==> src/rtl/fetch_stage_if.sv <==
// Fetch-stage bundle: icache request/response, EX redirect inputs, and IF/ID outputs.
// master = the fetch stage, slave = the icache/hazard/decode side that drives it.
interface fetch_stage_if #(
    parameter int WORD_W = 32
);
    logic [WORD_W-1:0] imemaddr;
    logic              imemREN;
    logic              ihit;
    logic [WORD_W-1:0] imemload;
    logic              stall;
    logic              halt;
    logic [1:0]        pc_src;
    logic [WORD_W-1:0] ex_npc;
    logic [15:0]       ex_imm16;
    logic [25:0]       ex_jaddr;
    logic [WORD_W-1:0] ex_rsdata;
    logic              flush;
    logic [WORD_W-1:0] ifid_instr;
    logic [WORD_W-1:0] ifid_npc;
    logic              ifid_valid;
    logic              fetch_halted;

    modport master (
        output imemaddr, imemREN, flush, ifid_instr, ifid_npc, ifid_valid, fetch_halted,
        input  ihit, imemload, stall, halt, pc_src, ex_npc, ex_imm16, ex_jaddr, ex_rsdata
    );

    modport slave (
        input  imemaddr, imemREN, flush, ifid_instr, ifid_npc, ifid_valid, fetch_halted,
        output ihit, imemload, stall, halt, pc_src, ex_npc, ex_imm16, ex_jaddr, ex_rsdata
    );
endinterface

==> src/rtl/fetch_stage.sv <==
// MIPS instruction-fetch stage: owns the PC, issues icache reads, applies EX redirects,
// and holds the IF/ID pipeline register. Fetch stops on HALT until a redirect restarts it.
module fetch_stage #(
    parameter int                WORD_W  = 32,
    parameter logic [WORD_W-1:0] PC_INIT = '0
) (
    input  logic          CLK,
    input  logic          RST,
    fetch_stage_if.master fif
);
    typedef enum logic {RUN, HALTED} state_t;

    state_t            state_q, state_d;
    logic [WORD_W-1:0] pc_q, pc_d;
    logic [WORD_W-1:0] ifid_instr_q, ifid_instr_d;
    logic [WORD_W-1:0] ifid_npc_q, ifid_npc_d;
    logic              ifid_valid_q, ifid_valid_d;
    logic              redirect;
    logic [WORD_W-1:0] pc_plus4;
    logic [WORD_W-1:0] target;

    // All target arithmetic wraps modulo 2^32; jr targets are taken verbatim.
    function automatic logic [WORD_W-1:0] redirect_target(
        input logic [1:0]        sel,
        input logic [WORD_W-1:0] npc,
        input logic [15:0]       imm16,
        input logic [25:0]       jaddr,
        input logic [WORD_W-1:0] rsdata
    );
        logic signed [WORD_W-1:0] br_off;
        br_off = {{14{imm16[15]}}, imm16, 2'b00};
        case (sel)
            2'b01:   return npc + $unsigned(br_off);
            2'b10:   return {npc[31:28], jaddr, 2'b00};
            2'b11:   return rsdata;
            default: return npc;
        endcase
    endfunction

    assign redirect = (fif.pc_src != 2'b00);
    assign pc_plus4 = pc_q + 32'd4;
    assign target   = redirect_target(fif.pc_src, fif.ex_npc, fif.ex_imm16,
                                      fif.ex_jaddr, fif.ex_rsdata);

    always_comb begin
        state_d      = state_q;
        pc_d         = pc_q;
        ifid_instr_d = ifid_instr_q;
        ifid_npc_d   = ifid_npc_q;
        ifid_valid_d = ifid_valid_q;
        if (redirect) begin
            // Redirect wins over everything, including HALTED and an outstanding miss.
            pc_d         = target;
            ifid_valid_d = 1'b0;
            ifid_instr_d = '0;
            state_d      = RUN;
        end else if (fif.stall) begin
            state_d = state_q;
        end else if (state_q == RUN) begin
            if (fif.halt && ifid_valid_q) begin
                state_d      = HALTED;
                ifid_valid_d = 1'b0;
            end else if (fif.ihit) begin
                pc_d         = pc_plus4;
                ifid_instr_d = fif.imemload;
                ifid_npc_d   = pc_plus4;
                ifid_valid_d = 1'b1;
            end else begin
                ifid_valid_d = 1'b0;
            end
        end
    end

    always_ff @(posedge CLK or posedge RST) begin
        if (RST) begin
            state_q      <= RUN;
            pc_q         <= PC_INIT;
            ifid_instr_q <= '0;
            ifid_npc_q   <= '0;
            ifid_valid_q <= 1'b0;
        end else begin
            state_q      <= state_d;
            pc_q         <= pc_d;
            ifid_instr_q <= ifid_instr_d;
            ifid_npc_q   <= ifid_npc_d;
            ifid_valid_q <= ifid_valid_d;
        end
    end

    assign fif.imemaddr     = pc_q;
    assign fif.imemREN      = (state_q == RUN) && !RST;
    assign fif.flush        = redirect && !RST;
    assign fif.fetch_halted = (state_q == HALTED);
    assign fif.ifid_instr   = ifid_instr_q;
    assign fif.ifid_npc     = ifid_npc_q;
    assign fif.ifid_valid   = ifid_valid_q;
endmodule

==> src/flat_wrapper.sv <==
// flat-port wrapper written by rule: the top's interface ports become plain ports
module fetch_stage_flat 
#(
    parameter int                WORD_W  = 32,
    parameter logic [WORD_W-1:0] PC_INIT = '0
)
  (CLK, RST, fif_imemaddr, fif_imemREN, fif_flush, fif_ifid_instr, fif_ifid_npc, fif_ifid_valid, fif_fetch_halted, fif_ihit, fif_imemload, fif_stall, fif_halt, fif_pc_src, fif_ex_npc, fif_ex_imm16, fif_ex_jaddr, fif_ex_rsdata);
  fetch_stage_if #(.WORD_W(WORD_W)) fif_i ();
  input  logic CLK;
  input  logic RST;
  output wire logic [$bits(fif_i.imemaddr)-1:0] fif_imemaddr;
  output wire logic [$bits(fif_i.imemREN)-1:0] fif_imemREN;
  output wire logic [$bits(fif_i.flush)-1:0] fif_flush;
  output wire logic [$bits(fif_i.ifid_instr)-1:0] fif_ifid_instr;
  output wire logic [$bits(fif_i.ifid_npc)-1:0] fif_ifid_npc;
  output wire logic [$bits(fif_i.ifid_valid)-1:0] fif_ifid_valid;
  output wire logic [$bits(fif_i.fetch_halted)-1:0] fif_fetch_halted;
  input wire logic [$bits(fif_i.ihit)-1:0] fif_ihit;
  input wire logic [$bits(fif_i.imemload)-1:0] fif_imemload;
  input wire logic [$bits(fif_i.stall)-1:0] fif_stall;
  input wire logic [$bits(fif_i.halt)-1:0] fif_halt;
  input wire logic [$bits(fif_i.pc_src)-1:0] fif_pc_src;
  input wire logic [$bits(fif_i.ex_npc)-1:0] fif_ex_npc;
  input wire logic [$bits(fif_i.ex_imm16)-1:0] fif_ex_imm16;
  input wire logic [$bits(fif_i.ex_jaddr)-1:0] fif_ex_jaddr;
  input wire logic [$bits(fif_i.ex_rsdata)-1:0] fif_ex_rsdata;
  assign fif_imemaddr = fif_i.imemaddr;
  assign fif_imemREN = fif_i.imemREN;
  assign fif_flush = fif_i.flush;
  assign fif_ifid_instr = fif_i.ifid_instr;
  assign fif_ifid_npc = fif_i.ifid_npc;
  assign fif_ifid_valid = fif_i.ifid_valid;
  assign fif_fetch_halted = fif_i.fetch_halted;
  assign fif_i.ihit = fif_ihit;
  assign fif_i.imemload = fif_imemload;
  assign fif_i.stall = fif_stall;
  assign fif_i.halt = fif_halt;
  assign fif_i.pc_src = fif_pc_src;
  assign fif_i.ex_npc = fif_ex_npc;
  assign fif_i.ex_imm16 = fif_ex_imm16;
  assign fif_i.ex_jaddr = fif_ex_jaddr;
  assign fif_i.ex_rsdata = fif_ex_rsdata;
  fetch_stage #(.WORD_W(WORD_W), .PC_INIT(PC_INIT)) u_core (.CLK(CLK), .RST(RST), .fif(fif_i));
endmodule
==> config.mk <==
export PLATFORM = ihp-sg13g2
export DESIGN_NAME = fetch_stage_flat
export DESIGN_NICKNAME = d
export VERILOG_FILES = /design/src/rtl/fetch_stage_if.sv /design/src/rtl/fetch_stage.sv /design/src/flat_wrapper.sv
export SDC_FILE = /design/constraint.sdc
export NUM_CORES = 1
export LEC_CHECK = 0
export ABC_AREA = 1
export BUFFER_PORTS_ARGS = -buffer_cell sg13g2_buf_2
export CORE_MARGIN = 24
export CORE_UTILIZATION = 35
export CTS_CLUSTER_SIZE = 8
export DETAILED_ROUTE_END_ITERATION = 8
export GPL_ROUTABILITY_DRIVEN = 0
export PLACE_DENSITY = 0.58
export SKIP_CTS_REPAIR_TIMING = 1
export SYNTH_ARGS = -nofsm -noshare
export SYNTH_HDL_FRONTEND = slang
export SYNTH_SLANG_ARGS = --single-unit
==> constraint.sdc <==
create_clock -name CLK -period 2.7 [get_ports CLK]
set_clock_uncertainty 0.05 [all_clocks]
set_input_delay 0.54 -clock CLK [delete_from_list [all_inputs] [get_ports CLK]]
set_output_delay 0.54 -clock CLK [all_outputs]
set_load 0.05 [all_outputs]
Yosys cells after proc, flatten, opt, wreduce, memory -nomap -nowiden
Cells that the tools add are included.
{"block": "totals", "word_cells": 46, "reg_bits": 98, "out_inout_bits": 100, "in_bits": 145}
{"block": "op_classes", "n_bitwise": 4, "add_sub_neg": 2, "n_reduce_logical": 9, "n_eq_ne": 6, "n_mux": 20}
{"op": "2-to-1 mux 32 bit", "count": 10}
{"op": "one-hot mux 32 bit (3 select lines)", "count": 1}
{"op": "adder 32 x 3 -> 32 bit, second input constant", "count": 1}
{"op": "adder 32 bit", "count": 1}
{"op": "2-to-1 mux 1 bit", "count": 9}
{"op": "AND reduction 5 bit", "count": 1}
{"op": "equality test 2 bit, second input constant", "count": 2}
{"op": "!= test 2 x 1 -> 1 bit, second input constant", "count": 2}
{"op": "inverter 1 bit", "count": 4}
{"op": "AND reduction 4 bit", "count": 1}
{"op": "nonzero test 2 bit", "count": 2}
{"op": "logical AND 1 bit", "count": 3}
{"op": "equality test 2 x 1 -> 1 bit, second input constant", "count": 1}
{"op": "!= test 2 bit, second input constant", "count": 1}
{"op": "AND reduction 2 bit", "count": 1}
{"op": "logical NOT 1 bit", "count": 1}

Longest topological paths before layout
Gate-level depths: netlist (run 1).
{"block": "logic_depth", "depth_word": 6, "depth_mapped": 27, "mapped_depth_nobuf": 27}

Least setup slack after synthesis (run 1)
OpenSTA, ideal clock, no wires.
{"block": "synth_path", "path_kind": "register to register", "startpoint": "reg u_core.pc_q[2], in the netlist u_core.fif.imemaddr[2]", "endpoint": "reg u_core.pc_q[30], in the netlist u_core.fif.imemaddr[30]", "stages_incl_launch_ff": 27, "setup_slack_ns": -0.124, "setup_ns": 0.122, "arrival_ns": 2.652, "t_required_ns": 2.528, "n_path_buf": 0, "synth_period_minus_slack_ns": 2.824, "cell_sequence": "dfrbpq_1 -> nand2_2 -> nor2_2 -> nand2_2 -> nor2_2 -> nand2_2 -> nor2_2 -> nand2_2 -> nor2_2 -> nand2_2 -> nor2_2 -> nand2_2 -> nor2_2 -> nand2_2 -> nor2_2 -> nand3_1 -> nor2_2 -> nand2_2 -> nor2_2 -> nand3_1 -> nor3_2 -> nand4_1 -> nor2_2 -> xnor2_1 -> inv_2 -> a21oi_2 -> a21oi_2"}
{"block": "synth_via", "elab_chain_len": 6}
{"item": "from (decl)", "line_no": "fetch_stage.sv:14", "source": "logic [WORD_W-1:0] pc_q, pc_d;"}
{"item": "from (signal assigned)", "line_no": "fetch_stage.sv:83", "source": "pc_q <= pc_d;"}
{"item": "adder 32 x 3 -> 32 bit", "line_no": "fetch_stage.sv:41", "source": "assign pc_plus4 = pc_q + 32'd4;"}
{"item": "2-to-1 mux 32 bit", "line_no": "fetch_stage.sv:63", "source": "end else if (fif.ihit) begin"}
{"item": "2-to-1 mux 32 bit", "line_no": "fetch_stage.sv:60", "source": "if (fif.halt && ifid_valid_q) begin"}
{"item": "2-to-1 mux 32 bit", "line_no": "fetch_stage.sv:59", "source": "end else if (state_q == RUN) begin"}
{"item": "2-to-1 mux 32 bit", "line_no": "fetch_stage.sv:57", "source": "end else if (fif.stall) begin"}
{"item": "2-to-1 mux 32 bit", "line_no": "fetch_stage.sv:51", "source": "if (redirect) begin"}
No other way between the ends. The select of a mux whose other input is x is not followed.
A chain may end at the register's enable or synchronous reset.

Final worst setup path (run 1)
{"block": "layout_path", "startpoint": "reg u_core.pc_q[2], in the netlist u_core.fif.imemaddr[2]", "endpoint": "reg u_core.pc_q[31], in the netlist u_core.fif.imemaddr[31]"}
Same word-level chain as after synthesis.

==> results of run 1 <==
[worst paths after layout]
path	startpoint	end	slack, ns	depth (start not counted)
setup reg to reg	u_core.fif.imemaddr[2]$_DFFE_PP0P_	u_core.fif.imemaddr[31]$_DFFE_PP0P_	0.04	28
max in group asynchronous	RST	u_core.fif.ifid_instr[14]$_DFFE_PP0P_	1.44	5
hold reg to reg	u_core.fif.ifid_instr[7]$_DFFE_PP0P_	u_core.fif.ifid_instr[7]$_DFFE_PP0P_	0.24	2
hold / removal	u_core.fif.ifid_instr[7]$_DFFE_PP0P_	u_core.fif.ifid_instr[7]$_DFFE_PP0P_	0.24	2
min in group asynchronous	RST	u_core.fif.fetch_halted$_DFFE_PP0P_	0.48	2
setup / recovery	u_core.fif.imemaddr[2]$_DFFE_PP0P_	u_core.fif.imemaddr[31]$_DFFE_PP0P_	0.04	28
[sequential cells by signal, indices dropped and copies added, names as in the netlist]
name                     flops
u_core.fif.fetch_halted      1
u_core.fif.ifid_npc         32
u_core.fif.imemaddr         32
u_core.fif.ifid_instr       32
u_core.fif.ifid_valid        1
[cells in the final DEF (no fill, tap or decap), drive strengths merged, types with 29 or more instances in the layout]
| master | count |
|---|---|
| a21oi | 47 |
| mux2 | 29 |
| inv | 125 |
| nor2 | 51 |
| nand2 | 168 |
| o21ai | 56 |
| nand3 | 43 |
| a22oi | 54 |
| buf | 359 |
| xnor2 | 30 |
| dfrbpq | 98 |
[routing by layer]
metal | track usage | vias to the layer above | wire length, um
Metal1 | - | 3290 | -
Metal3 | 0.143 | 77 | 15200
Metal4 | 0.000258 | 0 | 550
Metal5 | 0 | - | 0
Metal2 | 0.180 | 2745 | 15100
[metrics by stage]
stage	power (uW)	instance area, um2	setup slack [ns]	instances	hold WS (ns)
after detailed placement	3560	13500	-0.0368	1074	0.231
after CTS	4940	14300	-0.0203	1105	0.241
after global routing	5100	14400	-0.251	1117	0.252
final	4900	14400	0.0419	1117	0.237
after global placement	3550	13500	0.00518	1074	0.230
after floorplan	3140	10900	-0.123	779	0.257
[where the power goes]
group,switching (uW),internal (uW)
clock network,462,904
registers,95.6,2260
logic,779,396
total,1340,3560
[cells in the mapped netlist]
cell / number
nand2_1: 159
inv_1: 109
dfrbpq_1: 98
o21ai_1: 56
a22oi_1: 54
a21oi_1: 44
nand3_1: 43
nor2_1: 41
buf_1: 30
xnor2_1: 30
mux2_1: 29
xor2_1: 16
nor2_2: 10
nand2_2: 9
nand2b_1: 7
nand3b_1: 6
or2_1: 6
a221oi_1: 5
nor2b_1: 5
buf_4: 4
a21oi_2: 3
and2_1: 3
nand4_1: 3
nor3_1: 3
a21o_1: 2
buf_8: 1
inv_2: 1
inv_4: 1
nor3_2: 1
[final cells by class]
class	instances	area, um2	share of cell area
multi-input cells	535	5230	0.363
flip-flops and latches	98	4800	0.333
repair buffers	342	2940	0.204
clock buffers	17	749	0.0520
inverters	111	611	0.0424
clock inverters	14	76.2	0.00529
[logic make-up after synthesis]
kind of cell / synth area share
xor gates and xnor gates: 0.0611
muxes: 0.0481
AOI/OAI and AO/OA: 0.150
and+or+nand+nor: 0.219
DFF: 0.439
buffers and inverters: 0.0833
[worst reg2reg max path, delay by kind of cell (launching register included)]
| family | cells | stage delay, ns |
|---|---|---|
| DFF | 1 | 0.19 |
| and+or+nand+nor | 25 | 2.06 |
| AOI/OAI and AO/OA | 2 | 0.12 |
| buffers and inverters | 1 | 0.12 |
==> metrics.md, run 1 <==
| Metric | Value |
|---|---|
| Status | `complete, but fails checks` |
| Failing checks | `max-fanout violations` |
| First-iteration detailed-routing DRC count | `224` |
| Max Buffers Root-to-Sink | `2` |
| Worst Hold Class | `reg2reg` |
| Synth top area share | `0.439` |
| Die H | `225 um` |
| Worst-skew pair later-pin latency | `0.31 ns` |
| GR Overflow Total | `0` |
| CTS sink count | `98` |
| Layout Utilization | `0.469` |
| Synth warnings | `1` |
| Yosys reg bits | `98` |
| WP data arrival | `2.78 ns` |
| Area grow syn2layout | `31.8%` |
| Power Dens Cells | `340 mW/mm2` |
| CP top delay family | `simple AND/OR/NAND/NOR gates` |
| Vias per cell | `5.47` |
| Final WL | `30,800 um` |
| Top cell by count, worst path | `nor2_2` |
| Syn Nets | `924` |
| RSZ-0062 raised after global routing | `yes` |
| VDD IR max | `12,300 uV` |
| Core area | `0.0307 mm2` |
| Site Rows | `46` |
| Tapcell Cnt | `0` |
| Crit path kind | `reg2reg` |
| First-pass GRT wire length | `45,300 um` |
| Worst setup SP type | `flop` |
| # H-tree levels | `4` |
| Initial Util | `0.356` |
| Setup-failing EPs final | `0` |
| Final min period | `2.66 ns` |
| Initial antenna violation count | `0` |
| Slowest CP cell | `dfrbpq_1` |
| ANT nets after route | `0` |
| DRC | `0` |
| I/O Buffers | `244` |
| WL/cell | `27.6 um` |
| Vias | `6,112` |
| Post-DP HPWL | `26,200 um` |
| Largest net degree at the start of global routing | `17` |
| DRT Pass-1 Iters | `4` |
| Max transition margin | `0.831` |
| Top post-synthesis cells by area | `dfrbpq_1 44%, nand2_1 11%, inv_1 5.4%` |
| Critical Path RT | `2.83 ns` |
| TritonCTS clock tree | `done` |
| Final setup TNS | `0 ns` |
| Leakage | `1.09 uW` |
| Vias in the first global route | `6,465` |
| Share of layout cells above drive strength 1 | `0.261` |
| Cells after synthesis | `779` |
| GRT Total Usage | `0.0799` |
| Inserted Clock Buffers | `17` |
| Cell variety after synth | `29` |
| Die W | `225 um` |
| Pins over their fanout limit | `1` |
| Post-synthesis sequential area ratio | `0.439` |
| Die area | `0.0505 mm2` |
| Maxcap violations | `0` |
| Nets | `1,250` |
| Worst Tran Pin Value | `0.423 ns` |
| Fillers | `1,917` |
| Post-Syn Area | `0.0109 mm2` |
| Io pins | `245` |
| Final Max Tran Viols | `0` |
| Type of destination of the critical path | `flop` |
| Avg Cell Area, Syn | `14.0 um2` |
| Period utilization | `0.984` |
| Synth area leader | `dfrbpq_1` |
| Max FO, Critical Path | `3` |
| Max stage delay on crit path | `0.19 ns` |
| Clock transition at the registers of the reported paths | `0.03 ns` |
| Cell at the root of the clock tree | `buf_8` |
| Diode count | `0` |
| Final hold violations | `0` |
| F_max | `376 MHz` |
| Number of buffers and inverters on the critical path | `1` |
Power figures use the tool's default switching activity.
==> run 2, diff against run 1 <==
--- a/config.mk
+++ b/config.mk
@@ -12,6 +12,7 @@
 export CTS_CLUSTER_SIZE = 8
 export DETAILED_ROUTE_END_ITERATION = 8
 export GPL_ROUTABILITY_DRIVEN = 0
+export MAX_ROUTING_LAYER = Metal4
 export PLACE_DENSITY = 0.58
 export SKIP_CTS_REPAIR_TIMING = 1
 export SYNTH_ARGS = -nofsm -noshare
==> run 2 against run 1 <==
- the flow still finishes with violations (max-fanout violations)
- clock power is essentially flat
- register-to-register slack is essentially flat
- wire length grew 0.16%
- critical path depth is the same
- worst setup slack gained 0.0028 ns
- combinational power is essentially flat
- die area is the same
- first-iteration DRC count grew 4.9%
- utilization is essentially flat
- cell count is essentially flat
- sequential power is essentially flat
- via count shrank 0.36%
- largest cell class unchanged
- largest power group unchanged
- highest routed layer unchanged
==> metrics.md, run 2 (synthesized netlist as in run 1, its figures left out) <==
| Metric | Value |
|---|---|
| Status | `complete, but fails checks` |
| Failing checks | `max-fanout violations` |
| Period utilization | `0.983` |
| Site Rows | `46` |
| Final WL | `30,900 um` |
| Largest net degree at the start of global routing | `17` |
| Leakage | `1.09 uW` |
| First-pass GRT wire length | `45,300 um` |
| Fin worst setup slack | `0.0447 ns` |
| Die W | `225 um` |
| # H-tree levels | `4` |
| Worst setup SP type | `flop` |
| VDD IR max | `12,300 uV` |
| Final hold violations | `0` |
| CTS sink count | `98` |
| Vias | `6,090` |
| Final min period | `2.66 ns` |
| Diode count | `0` |
| Dpl ws | `-0.0368 ns` |
| RSZ-0062 raised after global routing | `yes` |
| Worst Hold Margin | `0.237 ns` |
| I/O Buffers | `244` |
| Worst Tran Pin Value | `0.433 ns` |
| Die area | `0.0505 mm2` |
| ANT nets after route | `0` |
| Commonest non-fill, non-tap cell in the layout | `buf_2` |
| Inserted Clock Buffers | `17` |
| First-iteration detailed-routing DRC count | `235` |
| Setup-failing EPs final | `0` |
| Max Buffers Root-to-Sink | `2` |
| Initial antenna violation count | `0` |
| CP top delay family | `simple AND/OR/NAND/NOR gates` |
| Io pins | `245` |
| Slowest CP cell | `dfrbpq_1` |
| Max stage delay on crit path | `0.19 ns` |
| Metal4 wire length | `257 um` |
| Tapcell Cnt | `0` |
| Maxcap violations | `0` |
| GR Overflow Total | `0` |
| Area grow syn2layout | `31.9%` |
| Type of destination of the critical path | `flop` |
| Final non-filler cell area | `0.0144 mm2` |
| Total Power | `4900 uW` |
| GRT Total Usage | `0.111` |
| Post-DP HPWL | `26,200 um` |
| Initial Util | `0.356` |
| Power Dens Cells | `340 mW/mm2` |
| Crit path kind | `reg2reg` |
| Nets | `1,251` |
| Metal3 Wirelength | `15,200 um` |
| F_max | `377 MHz` |
| Die H | `225 um` |
| WP data arrival | `2.78 ns` |
| DRT Pass-1 Iters | `4` |
| Multi-input logic area | `0.00523 mm2` |
| Fillers | `1,918` |
| Vias per cell | `5.45` |
| Core area | `0.0307 mm2` |
| Most frequent cells in the layout | `247 x buf_2, 159 x nand2_1, 123 x inv_1` |
| Max FO, Critical Path | `3` |
| Clock transition at the registers of the reported paths | `0.03 ns` |
| Metal2 WL | `15,400 um` |
| DRC | `0` |
| Final setup TNS | `0 ns` |
| Final Max Tran Viols | `0` |
| Max transition margin | `0.827` |
| Post-DP Area | `0.0135 mm2` |
| Pins over their fanout limit | `1` |
| TritonCTS clock tree | `done` |
| Share of layout cells above drive strength 1 | `0.262` |
| Worst-skew pair later-pin latency | `0.31 ns` |
| WL/cell | `27.6 um` |
| Number of buffers and inverters on the critical path | `1` |
| Critical Path RT | `2.83 ns` |
| Cell at the root of the clock tree | `buf_8` |
| Worst Hold Class | `reg2reg` |
| Vias in the first global route | `6,492` |
| Top cell by count, worst path | `nor2_2` |
| FF/Latch Area | `0.00480 mm2` |
-- run 2: cell count changes in the layout (fill, tap and decap cells not counted), sizes merged --
| cell | before | now |
|---|---|---|
| buf | 359 | 360 |
-- run 2: tightest hold or removal path, delay by kind of cell (launching register included) --
| kind | cells | cell delay [ns] |
|---|---|---|
| flip-flops | 1 | 0.17 |
| AND/OR/NAND/NOR | 1 | 0.04 |
| AO/OA/AOI/OAI | 1 | 0.04 |
-- run 2: layout make-up --
cell class	count	share of cell area
multi-input combinational	535	0.363
clock buffer	17	0.0520
timing repair buffer	343	0.205
inverter	111	0.0424
clock inverter	14	0.00528
sequential	98	0.333
-- run 2: final timing paths --
kind / cells past startpoint / from / slack (ns) / endpoint
worst max-delay path: 28 / u_core.fif.imemaddr[2]$_DFFE_PP0P_ / 0.04 / u_core.fif.imemaddr[31]$_DFFE_PP0P_
worst min-delay path: 2 / u_core.fif.ifid_instr[7]$_DFFE_PP0P_ / 0.24 / u_core.fif.ifid_instr[7]$_DFFE_PP0P_
worst max register to register: 28 / u_core.fif.imemaddr[2]$_DFFE_PP0P_ / 0.04 / u_core.fif.imemaddr[31]$_DFFE_PP0P_
worst min register to register: 2 / u_core.fif.ifid_instr[7]$_DFFE_PP0P_ / 0.24 / u_core.fif.ifid_instr[7]$_DFFE_PP0P_
max in group asynchronous: 5 / RST / 1.43 / u_core.fif.ifid_instr[14]$_DFFE_PP0P_
min in group asynchronous: 2 / RST / 0.48 / u_core.fif.fetch_halted$_DFFE_PP0P_
-- run 2: where the power goes --
part	switching (uW)	internal, uW
registers	94.9	2260
logic	781	398
clock network	460	903
-- run 2: layer usage --
metal   vias to the layer above  global-route usage  share of wire
Metal1                     3294                   -              -
Metal2                     2754               0.180           0.50
Metal3                       42               0.143           0.49
Metal4                        0            0.000258         0.0083
Metal5                        -                   -              0
-- run 2: per-stage QoR --
stage	instances	util
6_report	1118	0.470
5_1_grt	1118	0.470
4_1_cts	1105	0.466
3_5_place_dp	1074	0.439
3_3_place_gp	1074	0.439
2_1_floorplan	779	-
==> run 3, diff against run 2 <==
--- a/config.mk
+++ b/config.mk
@@ -5,7 +5,6 @@
 export SDC_FILE = /design/constraint.sdc
 export NUM_CORES = 1
 export LEC_CHECK = 0
-export ABC_AREA = 1
 export BUFFER_PORTS_ARGS = -buffer_cell sg13g2_buf_2
 export CORE_MARGIN = 24
 export CORE_UTILIZATION = 35
@@ -13,7 +12,7 @@
 export DETAILED_ROUTE_END_ITERATION = 8
 export GPL_ROUTABILITY_DRIVEN = 0
 export MAX_ROUTING_LAYER = Metal4
-export PLACE_DENSITY = 0.58
+export PLACE_DENSITY = 0.57
 export SKIP_CTS_REPAIR_TIMING = 1
 export SYNTH_ARGS = -nofsm -noshare
 export SYNTH_HDL_FRONTEND = slang
==> run 3 against run 2 <==
- the run still ends with max-fanout violations unresolved
- cell count down 1.2%
- count of clock-buffer cells in the layout unchanged
- largest power group unchanged
- largest cell class unchanged
- cell area up 4.4%
==> metrics.md, run 3 <==
| Metric | Value |
|---|---|
| Flop2flop setup slack | `0.54 ns` |
| DRC | `0` |
| Simple-Gate Fraction of Synth Area | `0.222` |
| WP data arrival | `2.29 ns` |
| Post-DP Area | `0.0142 mm2` |
| Tapcell Cnt | `0` |
| ANT nets after route | `0` |
| Hold_sp | `u_core.fif.ifid_npc[21]$_DFFE_PP0P_` |
| F_max | `462 MHz` |
| Worst-skew pair later-pin latency | `0.30 ns` |
| Status | `complete, but fails checks` |
| Count leader, synth | `nand2_1` |
| Area grow syn2layout | `24.8%` |
| Share of layout cells above drive strength 1 | `0.244` |
| VDD IR max | `5470 uV` |
| Failing checks | `max-fanout violations` |
| Synth area leader | `dfrbpq_1` |
| Largest family of logic cells by synthesized area | `simple AND/OR/NAND/NOR gates` |
| Reg-to-Reg Start | `u_core.fif.imemaddr[2]$_DFFE_PP0P_` |
| Critical path cell sequence | `and4_1 > nand4_1 > or3_1 > nor4_2 > and4_1 > and2_2 > nand4_1 > a221oi_1 > a221oi_1` |
| Slowest CP cell | `and4_1` |
| Number of buffers and inverters on the critical path | `0` |
| WL/cell | `31.2 um` |
| Worst Tran Pin Value | `0.410 ns` |
| Cells after synthesis | `829` |
| Worst Hold Class | `reg2reg` |
| Synth warnings | `1` |
| Initial Util | `0.359` |
| Power Dens Cells | `313 mW/mm2` |
| Max transition margin | `0.837` |
| First-pass GRT wire length | `50,400 um` |
| Initial antenna violation count | `0` |
| Top_reg_cell synth | `dfrbpq_1` |
| Vias | `6,542` |
| Commonest non-fill, non-tap cell in the layout | `buf_2` |
| Post-synthesis mux area share | `0.0690` |
| Die H | `234 um` |
| Critical Path RT | `2.82 ns` |
| Fillers | `2,129` |
| I/O Buffers | `244` |
| Core area | `0.0336 mm2` |
| Total Power | `4720 uW` |
| Type of destination of the critical path | `flop` |
| Period utilization | `0.801` |
| CP top delay family | `simple AND/OR/NAND/NOR gates` |
| Top post-synthesis cells by area | `dfrbpq_1 40%, nand2_1 9.2%, a21oi_1 7.4%` |
| Final Max Tran Viols | `0` |
| Die area | `0.0546 mm2` |
| GR Overflow Total | `0` |
| Final hold violations | `0` |
| Max FO, Critical Path | `7` |
| CTS sink count | `98` |
| Max Buffers Root-to-Sink | `2` |
| Final non-filler cell area | `0.0151 mm2` |
| Most frequent cells in the layout | `248 x buf_2, 153 x nand2_1, 98 x a21oi_1, 98 x dfrbpq_1, 64 x buf_1` |
| Final non-filler cell total | `1,105` |
| Maxcap violations | `0` |
| RSZ-0062 raised after global routing | `no` |
| DRT Pass-1 Iters | `4` |
| Nets | `1,238` |
| Vias per cell | `5.92` |
| Worst setup SP type | `flop` |
| Syn Nets | `974` |
| Inserted Clock Buffers | `17` |
| Worst Hold Margin | `0.230 ns` |
| GRT Total Usage | `0.115` |
| Cell variety after synth | `34` |
| Site Rows | `48` |
| Post-synthesis sequential area ratio | `0.398` |
| Clock transition at the registers of the reported paths | `0.03 ns` |
| Diode count | `0` |
| Compound-Gate Fraction of Synth Area | `0.162` |
| Cell at the root of the clock tree | `buf_8` |
| Most frequent cells after synthesis | `153 x nand2_1, 98 x a21oi_1, 98 x dfrbpq_1` |
| # H-tree levels | `4` |
| Post-synthesis xor/xnor area fraction | `0.0902` |
| Post-Syn Area | `0.0121 mm2` |
| Die W | `234 um` |
| Io pins | `245` |
| Final min period | `2.16 ns` |
| Post-DP HPWL | `29,400 um` |
| Setup-failing EPs final | `0` |
| Leakage | `1.23 uW` |
| Yosys reg bits | `98` |
| Synth top area share | `0.398` |
| Max stage delay on crit path | `0.28 ns` |
| Worst setup startpoint | `u_core.fif.imemaddr[2]$_DFFE_PP0P_` |
| Crit path kind | `reg2reg` |
| Largest net degree at the start of global routing | `17` |
| TritonCTS clock tree | `done` |
| Dpl cells | `1,074` |
| Final WL | `34,500 um` |
| Pins over their fanout limit | `1` |
| First-iteration detailed-routing DRC count | `245` |
| Vias in the first global route | `6,958` |
| Avg Cell Area, Syn | `14.6 um2` |
| Final setup TNS | `0 ns` |
-- run 3: cell types whose count changed after synthesis, sizes merged, moves of 15 or more --
cell | before | now
a21oi | 47 | 98
a22oi | 54 | 12
and2 | 3 | 26
buf | 35 | 68
inv | 111 | 29
nand3 | 43 | 20
nor3 | 4 | 19
xnor2 | 30 | 54
-- run 3: path summary, 6_finish.rpt --
check / endpoint / cells after the start
setup reg to reg: u_core.fif.imemaddr[31]$_DFFE_PP0P_ / 9
setup / recovery: u_core.fif.imemaddr[31]$_DFFE_PP0P_ / 9
max in group asynchronous: u_core.fif.imemaddr[8]$_DFFE_PP0P_ / 5
hold / removal: u_core.fif.ifid_npc[21]$_DFFE_PP0P_ / 2
hold reg to reg: u_core.fif.ifid_npc[21]$_DFFE_PP0P_ / 2
min in group asynchronous: u_core.fif.ifid_instr[3]$_DFFE_PP0P_ / 2
-- run 3: power by group --
part           switching [uW]  internal, uW
registers                 102          2200
clock network             468           903
logic                     688           356
-- run 3: cells by family after synthesis --
kind of cell,count (synthesis)
AO/OA/AOI/OAI,199
XOR/XNOR,75
flip-flops,98
AND/OR/NAND/NOR,324
buffers and inverters,97
multiplexers,36
-- run 3: final cells by class --
class                   count  area [um2]  area share
flip-flops and latches     98        4800       0.319
clock buffers              17         749      0.0498
repair buffers            313        2730       0.181
clock inverters            14        76.2     0.00506
inverters                  29         158      0.0105
multi-input cells         634        6550       0.435
-- run 3: through the flow --
stage	setup WS (ns)	util
2_1_floorplan	0.214	-
3_3_place_gp	0.338	0.423
3_5_place_dp	0.268	0.423
4_1_cts	0.519	0.448
5_1_grt	0.369	0.448
6_report	0.537	0.448
-- run 3: routing by layer --
layer   GRT usage  vias to the layer above  share of wire  routed length [um]
Metal4    0.00112                        0          0.012                 422
Metal2      0.180                     3045           0.47               16300
Metal1          -                     3440              -                   -
Metal5          -                        -              0                   0
Metal3      0.152                       57           0.52               17800
-- run 3: tightest hold or removal path, delay by kind of cell, from the launching register on --
kind,cells,cell delay [ns]
AOI/OAI and AO/OA,1,0.04
DFF,1,0.17
and+or+nand+nor,1,0.03
